--- config.mk ---
export PLATFORM = ihp-sg13g2
export DESIGN_NAME = unified_memory_arbiter_flat
export DESIGN_NICKNAME = d
export VERILOG_FILES = /design/src/rtl/unified_memory_arbiter_if.sv /design/src/rtl/unified_memory_arbiter.sv /design/src/flat_wrapper.sv
export SDC_FILE = /design/constraint.sdc
export NUM_CORES = 1
export LEC_CHECK = 0
export BUFFER_PORTS_ARGS = -buffer_cell sg13g2_buf_2
export CAP_MARGIN = 10
export CORE_MARGIN = 20
export CORE_UTILIZATION = 40
export CTS_CLUSTER_DIAMETER = 50
export DETAILED_ROUTE_END_ITERATION = 7
export PLACE_DENSITY = 0.67
export SLEW_MARGIN = 5
export SYNTH_ARGS = -nofsm -noshare
export SYNTH_HDL_FRONTEND = slang
export SYNTH_SLANG_ARGS = --single-unit
export TNS_END_PERCENT = 10
--- constraint.sdc ---
create_clock -name clk -period 6.1 [get_ports clk]
set_input_delay 0.915 -clock clk [delete_from_list [all_inputs] [get_ports clk]]
set_output_delay 0.915 -clock clk [all_outputs]
set_load 0.05 [all_outputs]
--- src/rtl/unified_memory_arbiter_if.sv ---
// Request/response bundle between the fetch/LSU requesters, the arbiter and the unified memory.
// The slave view is the arbiter; the master view is the requester-plus-memory side.
interface unified_memory_arbiter_if #(
  parameter int addr_width = 9
);
  logic                  if_req;
  logic [addr_width-1:0] if_address;
  logic [31:0]           if_read_data;
  logic                  if_done;
  logic                  if_error;

  logic                  dm_req;
  logic                  dm_write_enable;
  logic                  dm_word;
  logic                  dm_half;
  logic                  dm_single_byte;
  logic [addr_width-1:0] dm_address;
  logic [31:0]           dm_write_data;
  logic [31:0]           dm_read_data;
  logic                  dm_done;
  logic                  dm_error;

  logic                  mem_write_enable;
  logic                  mem_word;
  logic                  mem_half;
  logic                  mem_single_byte;
  logic [addr_width-1:0] mem_address;
  logic [31:0]           mem_write_data;
  logic [31:0]           mem_read_data;

  modport slave (
    input  if_req, if_address,
    output if_read_data, if_done, if_error,
    input  dm_req, dm_write_enable, dm_word, dm_half, dm_single_byte, dm_address, dm_write_data,
    output dm_read_data, dm_done, dm_error,
    output mem_write_enable, mem_word, mem_half, mem_single_byte, mem_address, mem_write_data,
    input  mem_read_data
  );

  modport master (
    output if_req, if_address,
    input  if_read_data, if_done, if_error,
    output dm_req, dm_write_enable, dm_word, dm_half, dm_single_byte, dm_address, dm_write_data,
    input  dm_read_data, dm_done, dm_error,
    input  mem_write_enable, mem_word, mem_half, mem_single_byte, mem_address, mem_write_data,
    output mem_read_data
  );
endinterface

--- src/rtl/unified_memory_arbiter.sv ---
// Single-owner sequencer for the shared instruction/data memory port: round-robin between
// fetch and load/store, alignment/size checking, registered read data and one-cycle done pulses.
module unified_memory_arbiter #(
  parameter int num_thirty_two_bit_words = 128,
  parameter int addr_width = $clog2(num_thirty_two_bit_words * 4)
) (
  input logic                    clk,
  input logic                    reset,
  unified_memory_arbiter_if.slave bus
);

  typedef enum logic [1:0] {IDLE = 2'd0, ACCESS = 2'd1, RESP = 2'd2} state_t;

  state_t                state_q, state_d;
  logic                  last_grant_q, last_grant_d;   // 1 = DM held the port last
  logic                  sel_dm_q, sel_dm_d;
  logic                  mem_we_q, mem_we_d;
  logic                  mem_word_q, mem_word_d;
  logic                  mem_half_q, mem_half_d;
  logic                  mem_byte_q, mem_byte_d;
  logic [addr_width-1:0] mem_addr_q, mem_addr_d;
  logic [31:0]           mem_wdata_q, mem_wdata_d;
  logic                  if_done_q, if_done_d;
  logic                  if_error_q, if_error_d;
  logic                  dm_done_q, dm_done_d;
  logic                  dm_error_q, dm_error_d;
  logic [31:0]           if_rdata_q, if_rdata_d;
  logic [31:0]           dm_rdata_q, dm_rdata_d;

  logic pick_dm;
  logic if_illegal;
  logic dm_illegal;

  // On conflict the requester that did not hold the port last wins.
  assign pick_dm    = bus.dm_req && (!bus.if_req || !last_grant_q);
  assign if_illegal = bus.if_address[1:0] != 2'b00;
  assign dm_illegal = !$onehot({bus.dm_word, bus.dm_half, bus.dm_single_byte})
                    || (bus.dm_word && (bus.dm_address[1:0] != 2'b00))
                    || (bus.dm_half && bus.dm_address[0]);

  always_comb begin
    state_d      = state_q;
    last_grant_d = last_grant_q;
    sel_dm_d     = sel_dm_q;
    mem_we_d     = 1'b0;
    mem_word_d   = 1'b0;
    mem_half_d   = 1'b0;
    mem_byte_d   = 1'b0;
    mem_addr_d   = '0;
    mem_wdata_d  = '0;
    if_done_d    = 1'b0;
    if_error_d   = 1'b0;
    dm_done_d    = 1'b0;
    dm_error_d   = 1'b0;
    if_rdata_d   = if_rdata_q;
    dm_rdata_d   = dm_rdata_q;
    unique case (state_q)
      IDLE: begin
        if (bus.if_req || bus.dm_req) begin
          sel_dm_d     = pick_dm;
          last_grant_d = pick_dm;
          if (pick_dm ? dm_illegal : if_illegal) begin
            // Illegal requests skip the memory cycle and report straight away.
            state_d    = RESP;
            if_done_d  = !pick_dm;
            if_error_d = !pick_dm;
            dm_done_d  = pick_dm;
            dm_error_d = pick_dm;
          end else begin
            state_d     = ACCESS;
            mem_we_d    = pick_dm && bus.dm_write_enable;
            mem_word_d  = pick_dm ? bus.dm_word : 1'b1;
            mem_half_d  = pick_dm && bus.dm_half;
            mem_byte_d  = pick_dm && bus.dm_single_byte;
            mem_addr_d  = pick_dm ? bus.dm_address : bus.if_address;
            mem_wdata_d = pick_dm ? bus.dm_write_data : 32'h0;
          end
        end
      end
      ACCESS: begin
        state_d   = RESP;
        if_done_d = !sel_dm_q;
        dm_done_d = sel_dm_q;
        if (!mem_we_q) begin
          if (sel_dm_q) dm_rdata_d = bus.mem_read_data;
          else          if_rdata_d = bus.mem_read_data;
        end
      end
      RESP:    state_d = IDLE;
      default: state_d = IDLE;
    endcase
  end

  always_ff @(posedge clk or posedge reset) begin
    if (reset) begin
      state_q      <= IDLE;
      last_grant_q <= 1'b0;
      sel_dm_q     <= 1'b0;
      mem_we_q     <= 1'b0;
      mem_word_q   <= 1'b0;
      mem_half_q   <= 1'b0;
      mem_byte_q   <= 1'b0;
      mem_addr_q   <= '0;
      mem_wdata_q  <= '0;
      if_done_q    <= 1'b0;
      if_error_q   <= 1'b0;
      dm_done_q    <= 1'b0;
      dm_error_q   <= 1'b0;
      if_rdata_q   <= '0;
      dm_rdata_q   <= '0;
    end else begin
      state_q      <= state_d;
      last_grant_q <= last_grant_d;
      sel_dm_q     <= sel_dm_d;
      mem_we_q     <= mem_we_d;
      mem_word_q   <= mem_word_d;
      mem_half_q   <= mem_half_d;
      mem_byte_q   <= mem_byte_d;
      mem_addr_q   <= mem_addr_d;
      mem_wdata_q  <= mem_wdata_d;
      if_done_q    <= if_done_d;
      if_error_q   <= if_error_d;
      dm_done_q    <= dm_done_d;
      dm_error_q   <= dm_error_d;
      if_rdata_q   <= if_rdata_d;
      dm_rdata_q   <= dm_rdata_d;
    end
  end

  assign bus.mem_write_enable = mem_we_q;
  assign bus.mem_word         = mem_word_q;
  assign bus.mem_half         = mem_half_q;
  assign bus.mem_single_byte  = mem_byte_q;
  assign bus.mem_address      = mem_addr_q;
  assign bus.mem_write_data   = mem_wdata_q;
  assign bus.if_done          = if_done_q;
  assign bus.if_error         = if_error_q;
  assign bus.if_read_data     = if_rdata_q;
  assign bus.dm_done          = dm_done_q;
  assign bus.dm_error         = dm_error_q;
  assign bus.dm_read_data     = dm_rdata_q;

endmodule

--- src/flat_wrapper.sv ---
// flat-port wrapper written by rule: the top's interface ports become plain ports
module unified_memory_arbiter_flat 
#(
  parameter int num_thirty_two_bit_words = 128,
  parameter int addr_width = $clog2(num_thirty_two_bit_words * 4)
)
  (clk, reset, bus_if_req, bus_if_address, bus_if_read_data, bus_if_done, bus_if_error, bus_dm_req, bus_dm_write_enable, bus_dm_word, bus_dm_half, bus_dm_single_byte, bus_dm_address, bus_dm_write_data, bus_dm_read_data, bus_dm_done, bus_dm_error, bus_mem_write_enable, bus_mem_word, bus_mem_half, bus_mem_single_byte, bus_mem_address, bus_mem_write_data, bus_mem_read_data);
  unified_memory_arbiter_if #(.addr_width(addr_width)) bus_i ();
  input logic clk;
  input logic reset;
  input wire logic [$bits(bus_i.if_req)-1:0] bus_if_req;
  input wire logic [$bits(bus_i.if_address)-1:0] bus_if_address;
  output wire logic [$bits(bus_i.if_read_data)-1:0] bus_if_read_data;
  output wire logic [$bits(bus_i.if_done)-1:0] bus_if_done;
  output wire logic [$bits(bus_i.if_error)-1:0] bus_if_error;
  input wire logic [$bits(bus_i.dm_req)-1:0] bus_dm_req;
  input wire logic [$bits(bus_i.dm_write_enable)-1:0] bus_dm_write_enable;
  input wire logic [$bits(bus_i.dm_word)-1:0] bus_dm_word;
  input wire logic [$bits(bus_i.dm_half)-1:0] bus_dm_half;
  input wire logic [$bits(bus_i.dm_single_byte)-1:0] bus_dm_single_byte;
  input wire logic [$bits(bus_i.dm_address)-1:0] bus_dm_address;
  input wire logic [$bits(bus_i.dm_write_data)-1:0] bus_dm_write_data;
  output wire logic [$bits(bus_i.dm_read_data)-1:0] bus_dm_read_data;
  output wire logic [$bits(bus_i.dm_done)-1:0] bus_dm_done;
  output wire logic [$bits(bus_i.dm_error)-1:0] bus_dm_error;
  output wire logic [$bits(bus_i.mem_write_enable)-1:0] bus_mem_write_enable;
  output wire logic [$bits(bus_i.mem_word)-1:0] bus_mem_word;
  output wire logic [$bits(bus_i.mem_half)-1:0] bus_mem_half;
  output wire logic [$bits(bus_i.mem_single_byte)-1:0] bus_mem_single_byte;
  output wire logic [$bits(bus_i.mem_address)-1:0] bus_mem_address;
  output wire logic [$bits(bus_i.mem_write_data)-1:0] bus_mem_write_data;
  input wire logic [$bits(bus_i.mem_read_data)-1:0] bus_mem_read_data;
  assign bus_i.if_req = bus_if_req;
  assign bus_i.if_address = bus_if_address;
  assign bus_if_read_data = bus_i.if_read_data;
  assign bus_if_done = bus_i.if_done;
  assign bus_if_error = bus_i.if_error;
  assign bus_i.dm_req = bus_dm_req;
  assign bus_i.dm_write_enable = bus_dm_write_enable;
  assign bus_i.dm_word = bus_dm_word;
  assign bus_i.dm_half = bus_dm_half;
  assign bus_i.dm_single_byte = bus_dm_single_byte;
  assign bus_i.dm_address = bus_dm_address;
  assign bus_i.dm_write_data = bus_dm_write_data;
  assign bus_dm_read_data = bus_i.dm_read_data;
  assign bus_dm_done = bus_i.dm_done;
  assign bus_dm_error = bus_i.dm_error;
  assign bus_mem_write_enable = bus_i.mem_write_enable;
  assign bus_mem_word = bus_i.mem_word;
  assign bus_mem_half = bus_i.mem_half;
  assign bus_mem_single_byte = bus_i.mem_single_byte;
  assign bus_mem_address = bus_i.mem_address;
  assign bus_mem_write_data = bus_i.mem_write_data;
  assign bus_i.mem_read_data = bus_mem_read_data;
  unified_memory_arbiter #(.num_thirty_two_bit_words(num_thirty_two_bit_words), .addr_width(addr_width)) u_core (.clk(clk), .reset(reset), .bus(bus_i));
endmodule
==> results of run 1 <==
[worst paths after layout]
| kind | cells after the start | startpoint | to | slack (ps) |
|---|---|---|---|---|
| worst max-delay path | 9 | bus_dm_half | u_core.bus.mem_write_data[10]$_DFF_PP0_ | 4120 |
| worst min-delay path | 1 | u_core.bus.dm_read_data[5]$_DFFE_PP0P_ | u_core.bus.dm_read_data[5]$_DFFE_PP0P_ | 320 |
| worst max register to register | 6 | u_core.last_grant_q$_DFFE_PP0P_ | u_core.bus.if_read_data[14]$_DFFE_PP0P_ | 4440 |
| worst min register to register | 1 | u_core.bus.dm_read_data[5]$_DFFE_PP0P_ | u_core.bus.dm_read_data[5]$_DFFE_PP0P_ | 320 |
| max in group asynchronous | 5 | reset | u_core.bus.if_read_data[23]$_DFFE_PP0P_ | 4440 |
| min in group asynchronous | 2 | reset | u_core.bus.if_read_data[1]$_DFFE_PP0P_ | 860 |
[power breakdown]
group | internal (W) | switching (W)
combinational | 0.000296 | 0.000606
clock | 0.000781 | 0.000298
sequential | 0.00139 | 0.0000888
total | 0.00247 | 0.000993
[cell type report]
cell class | instances | area [um^2] | area share
multi-input cells | 158 | 2060 | 0.176
clock inverters | 12 | 65.3 | 0.00561
inverters | 39 | 212 | 0.0182
repair buffers | 243 | 2130 | 0.183
flip-flops and latches | 116 | 5680 | 0.488
clock buffers | 49 | 1500 | 0.129
[sequential cells by signal, indices dropped and copies added (netlist names)]
| register | cells |
|---|---|
| u_core.bus.dm_read_data | 32 |
| u_core.bus.if_read_data | 32 |
| u_core.bus.mem_write_data | 32 |
| u_core.bus.mem_address | 9 |
| u_core.state_q | 2 |
| u_core.bus.dm_done | 1 |
| u_core.bus.dm_error | 1 |
| u_core.bus.if_done | 1 |
| u_core.bus.if_error | 1 |
| u_core.bus.mem_half | 1 |
| u_core.bus.mem_single_byte | 1 |
| u_core.bus.mem_word | 1 |
| u_core.bus.mem_write_enable | 1 |
| u_core.last_grant_q | 1 |
[critical path, cell delays in order]
cell      delay (ps)
buf_2             70
nor2_2            40
mux2_2           130
a221oi_1         290
buf_1            230
buf_1            170
buf_1            150
buf_1            150
nor3_1            60
[placed cells by master (no fill, tap or decap)]
cell / n
buf_8: 33
nand3_1: 2
nor2_1: 10
a221oi_1: 2
nand2b_1: 2
inv_1: 51
nor3_1: 43
a21o_1: 1
or3_1: 1
a21oi_1: 10
nand2_2: 2
nor2_2: 1
mux2_1: 64
and3_1: 7
or2_1: 1
and2_1: 3
mux2_2: 1
o21ai_1: 1
nor3_2: 1
buf_2: 202
buf_1: 41
a22oi_1: 1
dfrbpq_1: 116
buf_16: 16
nand2_1: 5
[cell families (layout without fill, tap and decap cells)]
group / Yosys count / in the layout / synth area share
flip-flops: 116 / 116 / 0.688
AND/OR/NAND/NOR: 78 / 78 / 0.0874
multiplexers: 65 / 65 / 0.143
buffers and inverters: 57 / 343 / 0.0633
AO/OA/AOI/OAI: 15 / 15 / 0.0184
[routing by layer]
metal	vias to the layer above	part of all wire	track usage
Metal1	1768	-	-
Metal3	44	0.48	0.130
Metal5	-	0	0
Metal4	0	0.014	0
Metal2	1487	0.50	0.178
[metrics by stage]
stage / util / std cells / setup slack (ps)
4_1_cts: 0.580 / 617 / 4140
3_5_place_dp: 0.502 / 556 / 3760
2_1_floorplan: - / 331 / 2990
5_1_grt: 0.580 / 617 / 4020
3_3_place_gp: 0.502 / 556 / 3840
6_report: 0.580 / 617 / 4120
==> run metrics, run 1 <==
Reg clk slew, reported paths 20 ps; CTS tree done; share of cells above drive strength 1 0.415; Leak approximately 630 nW; NumNets Final 697; Post-CTS Setup Inserts 0; post_cts resized 0; Hold Crit Class reg -> reg; H-tree depth 5; max cap viols 0; final HPWL from detailed placement 15000 um; DRT Pass-1 Iters 4; failing checks fanout limit; synth top area cells dfrbpq_1 (69%), mux2_1 (14%), nor3_1 (4.7%); Clock Tree Root buf_8; CP arrival 2220 ps; Clock Path Buffers 3; syn_nets 421; Crit. End Element flop; Die ar. 33700 um^2; number of synthesis warnings 1; critical path type in -> reg; final setup violation count 0; # DRC 0; Final Cell Area about 12000 um^2; Clk Latency, worst-skew pair 360 ps; GRT Total Usage 0.0759; Mapped Area approximately 8300 um^2; top_reg_cell synth dfrbpq_1; Ports 203; Synth cell types 26; crit share post-route 0.325; die width 184 um; Wirelength per Cell 30.7 um; routed wl Metal4 262 um; total gr overflow 0; slew margin rel. 0.883; Max Clock Skew 8.87 ps; DRT iter0 DRCs 160; CTS Hold Bufs 0; die height 184 um; FP Rows 37; largest net degree at the start of global routing 17; first-pass GRT wire length 28200 um; WL Metal3 9160 um; Tmin final between 1500 and 2000 ps; Metal2 WL 9530 um; #FFs+latches synth roughly 120; Area after DPL slightly above 10000 um^2; Core ar. approximately 20000 um^2; TAP cells 0; final WL 19000 um; n_diodes 0; Yosys top cell area share 0.688; vias in the first global route about 3700; cell count after synthesis 331; Setup TNS 0 ps; CP Max Fanout 8; area delta synth->final 41.0%; FMAX 505 MHz; commonest cells in the synthesized netlist dfrbpq_1 (116), mux2_1 (64), nor3_1 (43), inv_1 (39); Port Buffers a little over 200; vias per cell between 5 and 6; most instantiated library cell after synthesis dfrbpq_1; Avg Cell Area, Syn 25.0 um^2; via count 3299; max-slew violation count 0; Worst Path Required between 6000 and 7000 ps; Num CTS Buffers a little under 50; Peak VDD IR 3.78 mV; ANT nets after route 0; RSZ-0062 raised after global routing false; final hold vios 0; Tot Pwr 0.00346 W; Hold Slack 316 ps; worst slew pin tran 294 ps; initial antenna violation count 0; Cell Pwr Density 297 nW/um^2; Placer Congestion 0.600; CTS sink count roughly 120; status finished, violations left; sequential fraction of the synthesis area 0.688; initial core utilization 0.412; max-fanout violation count 1; startpoint types input pin; fill count roughly 1000; post-synth top area cell dfrbpq_1
No activity file was read; power rests on OpenSTA's default activity.
==> inputs of run 2 (changes only) <==
--- a/config.mk
+++ b/config.mk
@@ -11,7 +11,7 @@
 export CORE_UTILIZATION = 40
 export CTS_CLUSTER_DIAMETER = 50
 export DETAILED_ROUTE_END_ITERATION = 7
-export PLACE_DENSITY = 0.67
+export PLACE_DENSITY = 0.7
 export SLEW_MARGIN = 5
 export SYNTH_ARGS = -nofsm -noshare
 export SYNTH_HDL_FRONTEND = slang
==> constraint.sdc (replaced) <==
create_clock -name clk -period 1.65 [get_ports clk]
set_input_delay 0.2475 -clock clk [delete_from_list [all_inputs] [get_ports clk]]
set_output_delay 0.2475 -clock clk [all_outputs]
set_load 0.05 [all_outputs]
==> run 2 against run 1 <==
Effect of this change:
- the flow still finishes with violations (fanout limit)
- first-iteration DRC count fell by 23%
- cell area rose by 1.2%
- non-clock buffer count rose by 11
- clock-buffer cell count did not move
- power rose to 3.7 times the previous value
- critical path depth fell by 4
- register-to-register slack got worse by 4100 ps
- flip-flop and latch count did not move
- global-route usage fell by 0.10 points
- critical path type is now reg -> reg
- critical endpoint is now u_core.bus.mem_write_data[30]$_DFF_PP0_
==> run metrics, run 2 (synthesis results as in run 1) <==
Core ar. 20100 um^2 (unchanged); final WL 18900 um (about the same); via count 3416 (+3.5%); FMAX 767 MHz; final HPWL from detailed placement 14900 um (-0.34%); Wirelength per Cell 30.2 um (-1.8%); crit share post-route 0.791; Max Clock Skew 15.1 ps (+6.18 ps); Post-CTS Setup Inserts 0 (unchanged); status finished, violations left; Ports 203 (unchanged); Placer Congestion 0.593 (-1.3%); final setup violation count 0 (unchanged); die height 184 um (unchanged); final hold vios 0 (unchanged); Port Buffers 202 (unchanged); CTS sink count 116 (unchanged); Die ar. 33700 um^2 (unchanged); area of the multi-input gates 2060 um^2 (unchanged); final core utilization 0.587 (+0.00678); Clk Latency, worst-skew pair 360 ps (about the same); slew margin rel. 0.856 (-0.0270); Hold Crit Class in -> reg; total gr overflow 0 (unchanged); initial core utilization 0.412 (unchanged); RSZ-0062 raised after global routing false; highest-count cells in the layout ignoring fill and taps buf_2 (208), dfrbpq_1 (116), mux2_1 (64), inv_1 (50), nor3_1 (43); NumNets Final 708 (+1.6%); vias per cell 5.44 (+1.7%); FP Rows 37 (unchanged); routed wl Metal4 121 um (-54%); DRT Pass-1 Iters 4 (unchanged); CP arrival 1530 ps (-690 ps); GRT Total Usage 0.0749 (-0.00102); register-to-register setup slack 350 ps (-4090 ps); CP Max Fanout 8 (unchanged); ANT nets after route 0 (unchanged); failing checks fanout limit; Metal2 WL 10000 um (+5.4%); CTS tree done; Reg clk slew, reported paths 20 ps (about the same); Leak 624 nW (-1.2%); fill count 993 (-1.8%); DRT iter0 DRCs 124 (-23%); area delta synth->final 42.7%; initial antenna violation count 0 (unchanged); vias in the first global route 3739 (+0.54%); H-tree depth 5 (unchanged); Setup TNS 0 ps (unchanged); post-route setup slack 346 ps (-3770 ps); worst slew pin tran 362 ps (+67.7 ps); TAP cells 0 (unchanged); die width 184 um (unchanged); Tmin final between 1000 and 1500 ps; largest net degree at the start of global routing 17 (unchanged); Peak VDD IR 5.97 mV (+58%); Clock Tree Root buf_8; Worst Path Required 1870 ps (-4470 ps); post_cts resized 0 (unchanged); max-fanout violation count 1 (unchanged); Num CTS Buffers 49 (unchanged); share of cells above drive strength 1 0.420 (+0.00547); WL Metal3 8780 um (-4.1%); CTS Hold Bufs 0 (unchanged); Cell Pwr Density 1090 nW/um^2 (+270%); FF+latch area 5680 um^2 (unchanged); Hold Slack 34.7 ps (-281 ps); startpoint types flop; pre-CTS setup slack 310 ps (-3450 ps); max cap viols 0 (unchanged); n_diodes 0 (unchanged); first-pass GRT wire length 27900 um (-1.2%); # DRC 0 (unchanged); commonest non-fill, non-tap cell in the layout buf_2; Crit. End Element flop; critical path type reg -> reg; max-slew violation count 0 (unchanged); Clock Path Buffers 3 (unchanged); Tot Pwr 0.0128 W (+270%)
## run 2: cell types whose count changed in the layout (fill, tap and decap cells not counted)
cell / delta
buf_2: +6
dlygate4sd3_1: +3
buf_1: +1
buf_8: +1
inv_1: -1
inv_2: +1
## run 2: power breakdown
| group | internal (W) | switching [W] |
|---|---|---|
| Combinational | 0.00111 | 0.00226 |
| Sequential | 0.00515 | 0.000318 |
| Clock | 0.00289 | 0.00110 |
| Total | 0.00915 | 0.00367 |
## run 2: layout make-up
cell class,instances,area share
repair buffers,254,0.192
flip-flops and latches,116,0.482
clock buffers,49,0.128
inverters,39,0.0182
clock inverters,12,0.00554
multi-input cells,158,0.174
## run 2: through the flow
| stage | cells | cell area [um^2] |
|---|---|---|
| final | 628 | 11800 |
| after global routing | 628 | 11800 |
| after CTS | 625 | 11700 |
| after detailed placement | 564 | 10200 |
| after global placement | 564 | 10200 |
| after floorplan | 331 | 8260 |
## run 2: worst max-delay path, stage by stage, from the launching register on
cell and delay, ps:
dfrbpq_1 220, nor2_1 170, nand3_1 360, buf_2 200, buf_1 110, nor3_1 100
## run 2: per-layer routing
layer   track usage  vias to the layer above  share of wire
Metal3        0.123                       37           0.46
Metal1            -                     1796              -
Metal5            0                        -              0
Metal4            0                        0         0.0064
Metal2        0.183                     1583           0.53
## run 2: path summary, 6_finish.rpt
check | to | cells after the start | from
worst max-delay path | u_core.bus.mem_write_data[30]$_DFF_PP0_ | 5 | u_core.state_q[1]$_DFFE_PP0P_
worst min-delay path | u_core.bus.mem_write_data[10]$_DFF_PP0_ | 3 | bus_dm_write_data[10]
worst max register to register | u_core.bus.mem_write_data[30]$_DFF_PP0_ | 5 | u_core.state_q[1]$_DFFE_PP0P_
worst min register to register | u_core.bus.dm_read_data[8]$_DFFE_PP0P_ | 1 | u_core.bus.dm_read_data[8]$_DFFE_PP0P_
max in group asynchronous | u_core.bus.dm_read_data[16]$_DFFE_PP0P_ | 4 | reset
min in group asynchronous | u_core.bus.mem_write_data[15]$_DFF_PP0_ | 3 | reset
==> inputs of run 3 (changes only) <==
==> constraint.sdc (replaced) <==
create_clock -name clk -period 1.2 [get_ports clk]
set_input_delay 0.18 -clock clk [delete_from_list [all_inputs] [get_ports clk]]
set_output_delay 0.18 -clock clk [all_outputs]
set_load 0.05 [all_outputs]
==> run 3 against run 2 <==
Effect of this change:
- worst hold slack got worse by 16 ps
- clock skew rose by 4.4 ps
- largest power group unchanged
- global-route usage rose by 0.56 points
- die area did not move
- the flow still finishes with violations (fanout limit)
- critical path depth rose by 4
==> run metrics, run 3 (synthesis results as in run 1) <==
largest net degree at the start of global routing 17 (unchanged); WL Metal3 9390 um (+6.9%); FP Rows 37 (unchanged); DRT iter0 DRCs 166 (+34%); vias in the first global route 3966 (+6.1%); Clock Tree Root buf_8; DRT Pass-1 Iters 4 (unchanged); Wirelength per Cell 30.5 um (+1.2%); routed wl Metal4 420 um (+250%); CP peak stage delay 360 ps (about the same); Reg clk slew, reported paths 20 ps (about the same); Setup TNS 0 ps (unchanged); max-fanout violation count 1 (unchanged); CTS sink count 116 (unchanged); max cap viols 0 (unchanged); critical path cell sequence dlygate4sd3_1 -> buf_2 -> nor2_2 -> mux2_2 -> a221oi_1 -> buf_2 -> buf_8 -> buf_8 -> nor3_1; pre-CTS setup slack 40.4 ps (-270 ps); area delta synth->final 56.3%; Tmin final around 1200 ps; final HPWL from detailed placement 15200 um (+2.1%); CTS tree done; ANT nets after route 0 (unchanged); CP Max Fanout 8 (unchanged); commonest non-fill, non-tap cell in the layout buf_2; reg2reg end u_core.bus.if_read_data[1]$_DFFE_PP0P_; Switching Share 0.288 (+0.00183); H-tree depth 5 (unchanged); register-to-register setup slack 90 ps (-260 ps); vias per cell 5.45 (+0.20%); worst slew pin tran 230 ps (-132 ps); clock group share of total power 0.307 (-0.004); Hold Crit Class in -> reg; Peak VDD IR 15.4 mV (+160%); initial antenna violation count 0 (unchanged); status finished, violations left; final hold vios 0 (unchanged); Hold Path Stages 3 (unchanged); slew margin rel. 0.908 (+0.0526); Die ar. 33700 um^2 (unchanged); Num CTS Buffers 49 (unchanged); Cell Pwr Density 1390 nW/um^2 (+27%); Clk Latency, worst-skew pair 370 ps (about the same); # DRC 0 (unchanged); Switching Power 0.00516 W (+40%); Worst Path Required 1430 ps (-440 ps); CP arrival 1390 ps (-140 ps); Slowest cell on crit path dlygate4sd3_1; Crit. End Element flop; Worst path top cell family by delay buffers and inverters; final setup violation count 0 (unchanged); final WL 21200 um (+12%); first-pass GRT wire length 29700 um (+6.6%); sequential share of power 0.420 (-0.006); Reg2Reg Depth 4 (-1); Clock Path Buffers 3 (unchanged); highest-count cells in the layout ignoring fill and taps buf_2 (213), dfrbpq_1 (116), dlygate4sd3_1 (65), mux2_1 (64), inv_1 (50); Leak 585 nW (-6.3%); fill count 892 (-10%); crit share post-route 0.964; Worst Hold End u_core.bus.mem_address[5]$_DFF_PP0_; Placer Congestion 0.588 (-0.74%); critical path type in -> reg; die height 184 um (unchanged); via count 3777 (+11%); Hold Startpoint bus_if_address[5]; GRT Total Usage 0.0805 (+0.00555); worst reg2reg path startpoint u_core.last_grant_q$_DFFE_PP0P_; Ports 203 (unchanged); TAP cells 0 (unchanged); FMAX 864 MHz; NumNets Final 773 (+9.2%); post-route setup slack 42.8 ps (-303 ps); die width 184 um (unchanged); Max Clock Skew 19.5 ps (+4.43 ps); worst path bufs/invs 5 (+3); initial core utilization 0.412 (unchanged); n_diodes 0 (unchanged); Metal2 WL 11400 um (+13%); share of cells above drive strength 1 0.398 (-0.0221); failing checks fanout limit; Internal 0.0127 W (+39%); Core ar. 20100 um^2 (unchanged); total gr overflow 0 (unchanged); FF+latch area 5680 um^2 (unchanged); max-slew violation count 0 (unchanged); RSZ-0062 raised after global routing false; startpoint types input pin; Gate power share 0.273 (+0.010); area of the multi-input gates 2060 um^2 (+0.35%); Port Buffers 202 (unchanged)
==> run 3: cell count changes in the layout (fill, tap and decap cells not counted) <==
cell | previous run | this run
buf_8 | 34 | 37
buf_2 | 208 | 213
inv_2 | 1 | 0
dlygate4sd3_1 | 3 | 65
nor3_2 | 1 | 2
inv_4 | 0 | 1
nor3_1 | 43 | 42
buf_1 | 42 | 34
buf_4 | 0 | 3
==> run 3: what timing repair did <==
action,in CTS,in global routing
hold buffers,44,21
gates resized for setup,0,2
endpoints found under the hold margin,44,30
setup endpoints to repair,0,6
setup buffers,0,1
==> run 3: how the worst max path moves through the flow <==
| stage | endpoint | start | cells past startpoint | slack, ps |
|---|---|---|---|---|
| 6_report | u_core.bus.mem_write_data[19]$_DFF_PP0_ | bus_dm_half | 9 | 40 |
| 5_1_grt | u_core.bus.mem_write_data[15]$_DFF_PP0_ | bus_dm_half | 9 | 7 |
| 4_1_cts | u_core.bus.mem_write_data[27]$_DFF_PP0_ | bus_dm_half | 8 | 60 |
| 3_5_place_dp | u_core.bus.mem_write_data[26]$_DFF_PP0_ | bus_dm_half | 7 | 40 |
| 3_3_place_gp | u_core.bus.mem_write_data[17]$_DFF_PP0_ | bus_dm_word | 6 | 80 |
| 2_1_floorplan | u_core.bus.if_read_data[0]$_DFFE_PP0P_ | u_core.bus.mem_write_enable$_DFF_PP0_ | 4 | 190 |
==> run 3: power by group through the flow <==
| stage | registers (W) | logic, W | clock network, W |
|---|---|---|---|
| CTS | 0.00752 | 0.00485 | 0.00553 |
| global route | 0.00761 | 0.00512 | 0.00575 |
| global placement | 0.00752 | 0.00470 | 0 |
| detailed placement | 0.00755 | 0.00473 | 0 |
| floorplan | 0.00958 | 0.00115 | 0 |
| finish | 0.00752 | 0.00489 | 0.00549 |
==> run 3: routing by layer <==
layer	part of all wire	GRT usage	up-vias
Metal3	0.44	0.128	64
Metal1	-	-	1923
Metal5	0	0	-
Metal4	0.020	0.00336	0
Metal2	0.54	0.199	1790
==> run 3: final cells by class <==
class | count | share of cell area
timing repair buffer | 319 | 0.262
clock inverter | 12 | 0.00506
multi-input combinational | 158 | 0.160
sequential | 116 | 0.440
inverter | 39 | 0.0169
clock buffer | 49 | 0.116
==> run 3: stage by stage <==
stage / power, W / cells / util / hold WS (ps) / area, um^2
2_1_floorplan: 0.0107 / 331 / - / 267 / 8270
3_3_place_gp: 0.0122 / 566 / 0.511 / 307 / 10300
3_5_place_dp: 0.0123 / 566 / 0.511 / 309 / 10300
4_1_cts: 0.0179 / 671 / 0.625 / 0.537 / 12600
5_1_grt: 0.0185 / 693 / 0.643 / 2.34 / 12900
6_report: 0.0179 / 693 / 0.643 / 18.2 / 12900
==> run 3: worst min-delay path, delay by kind of cell <==
| kind | cells | cell delay, ps |
|---|---|---|
| buffers and inverters | 1 | 60 |
| AO/OA/AOI/OAI | 1 | 70 |
| AND/OR/NAND/NOR | 1 | 30 |
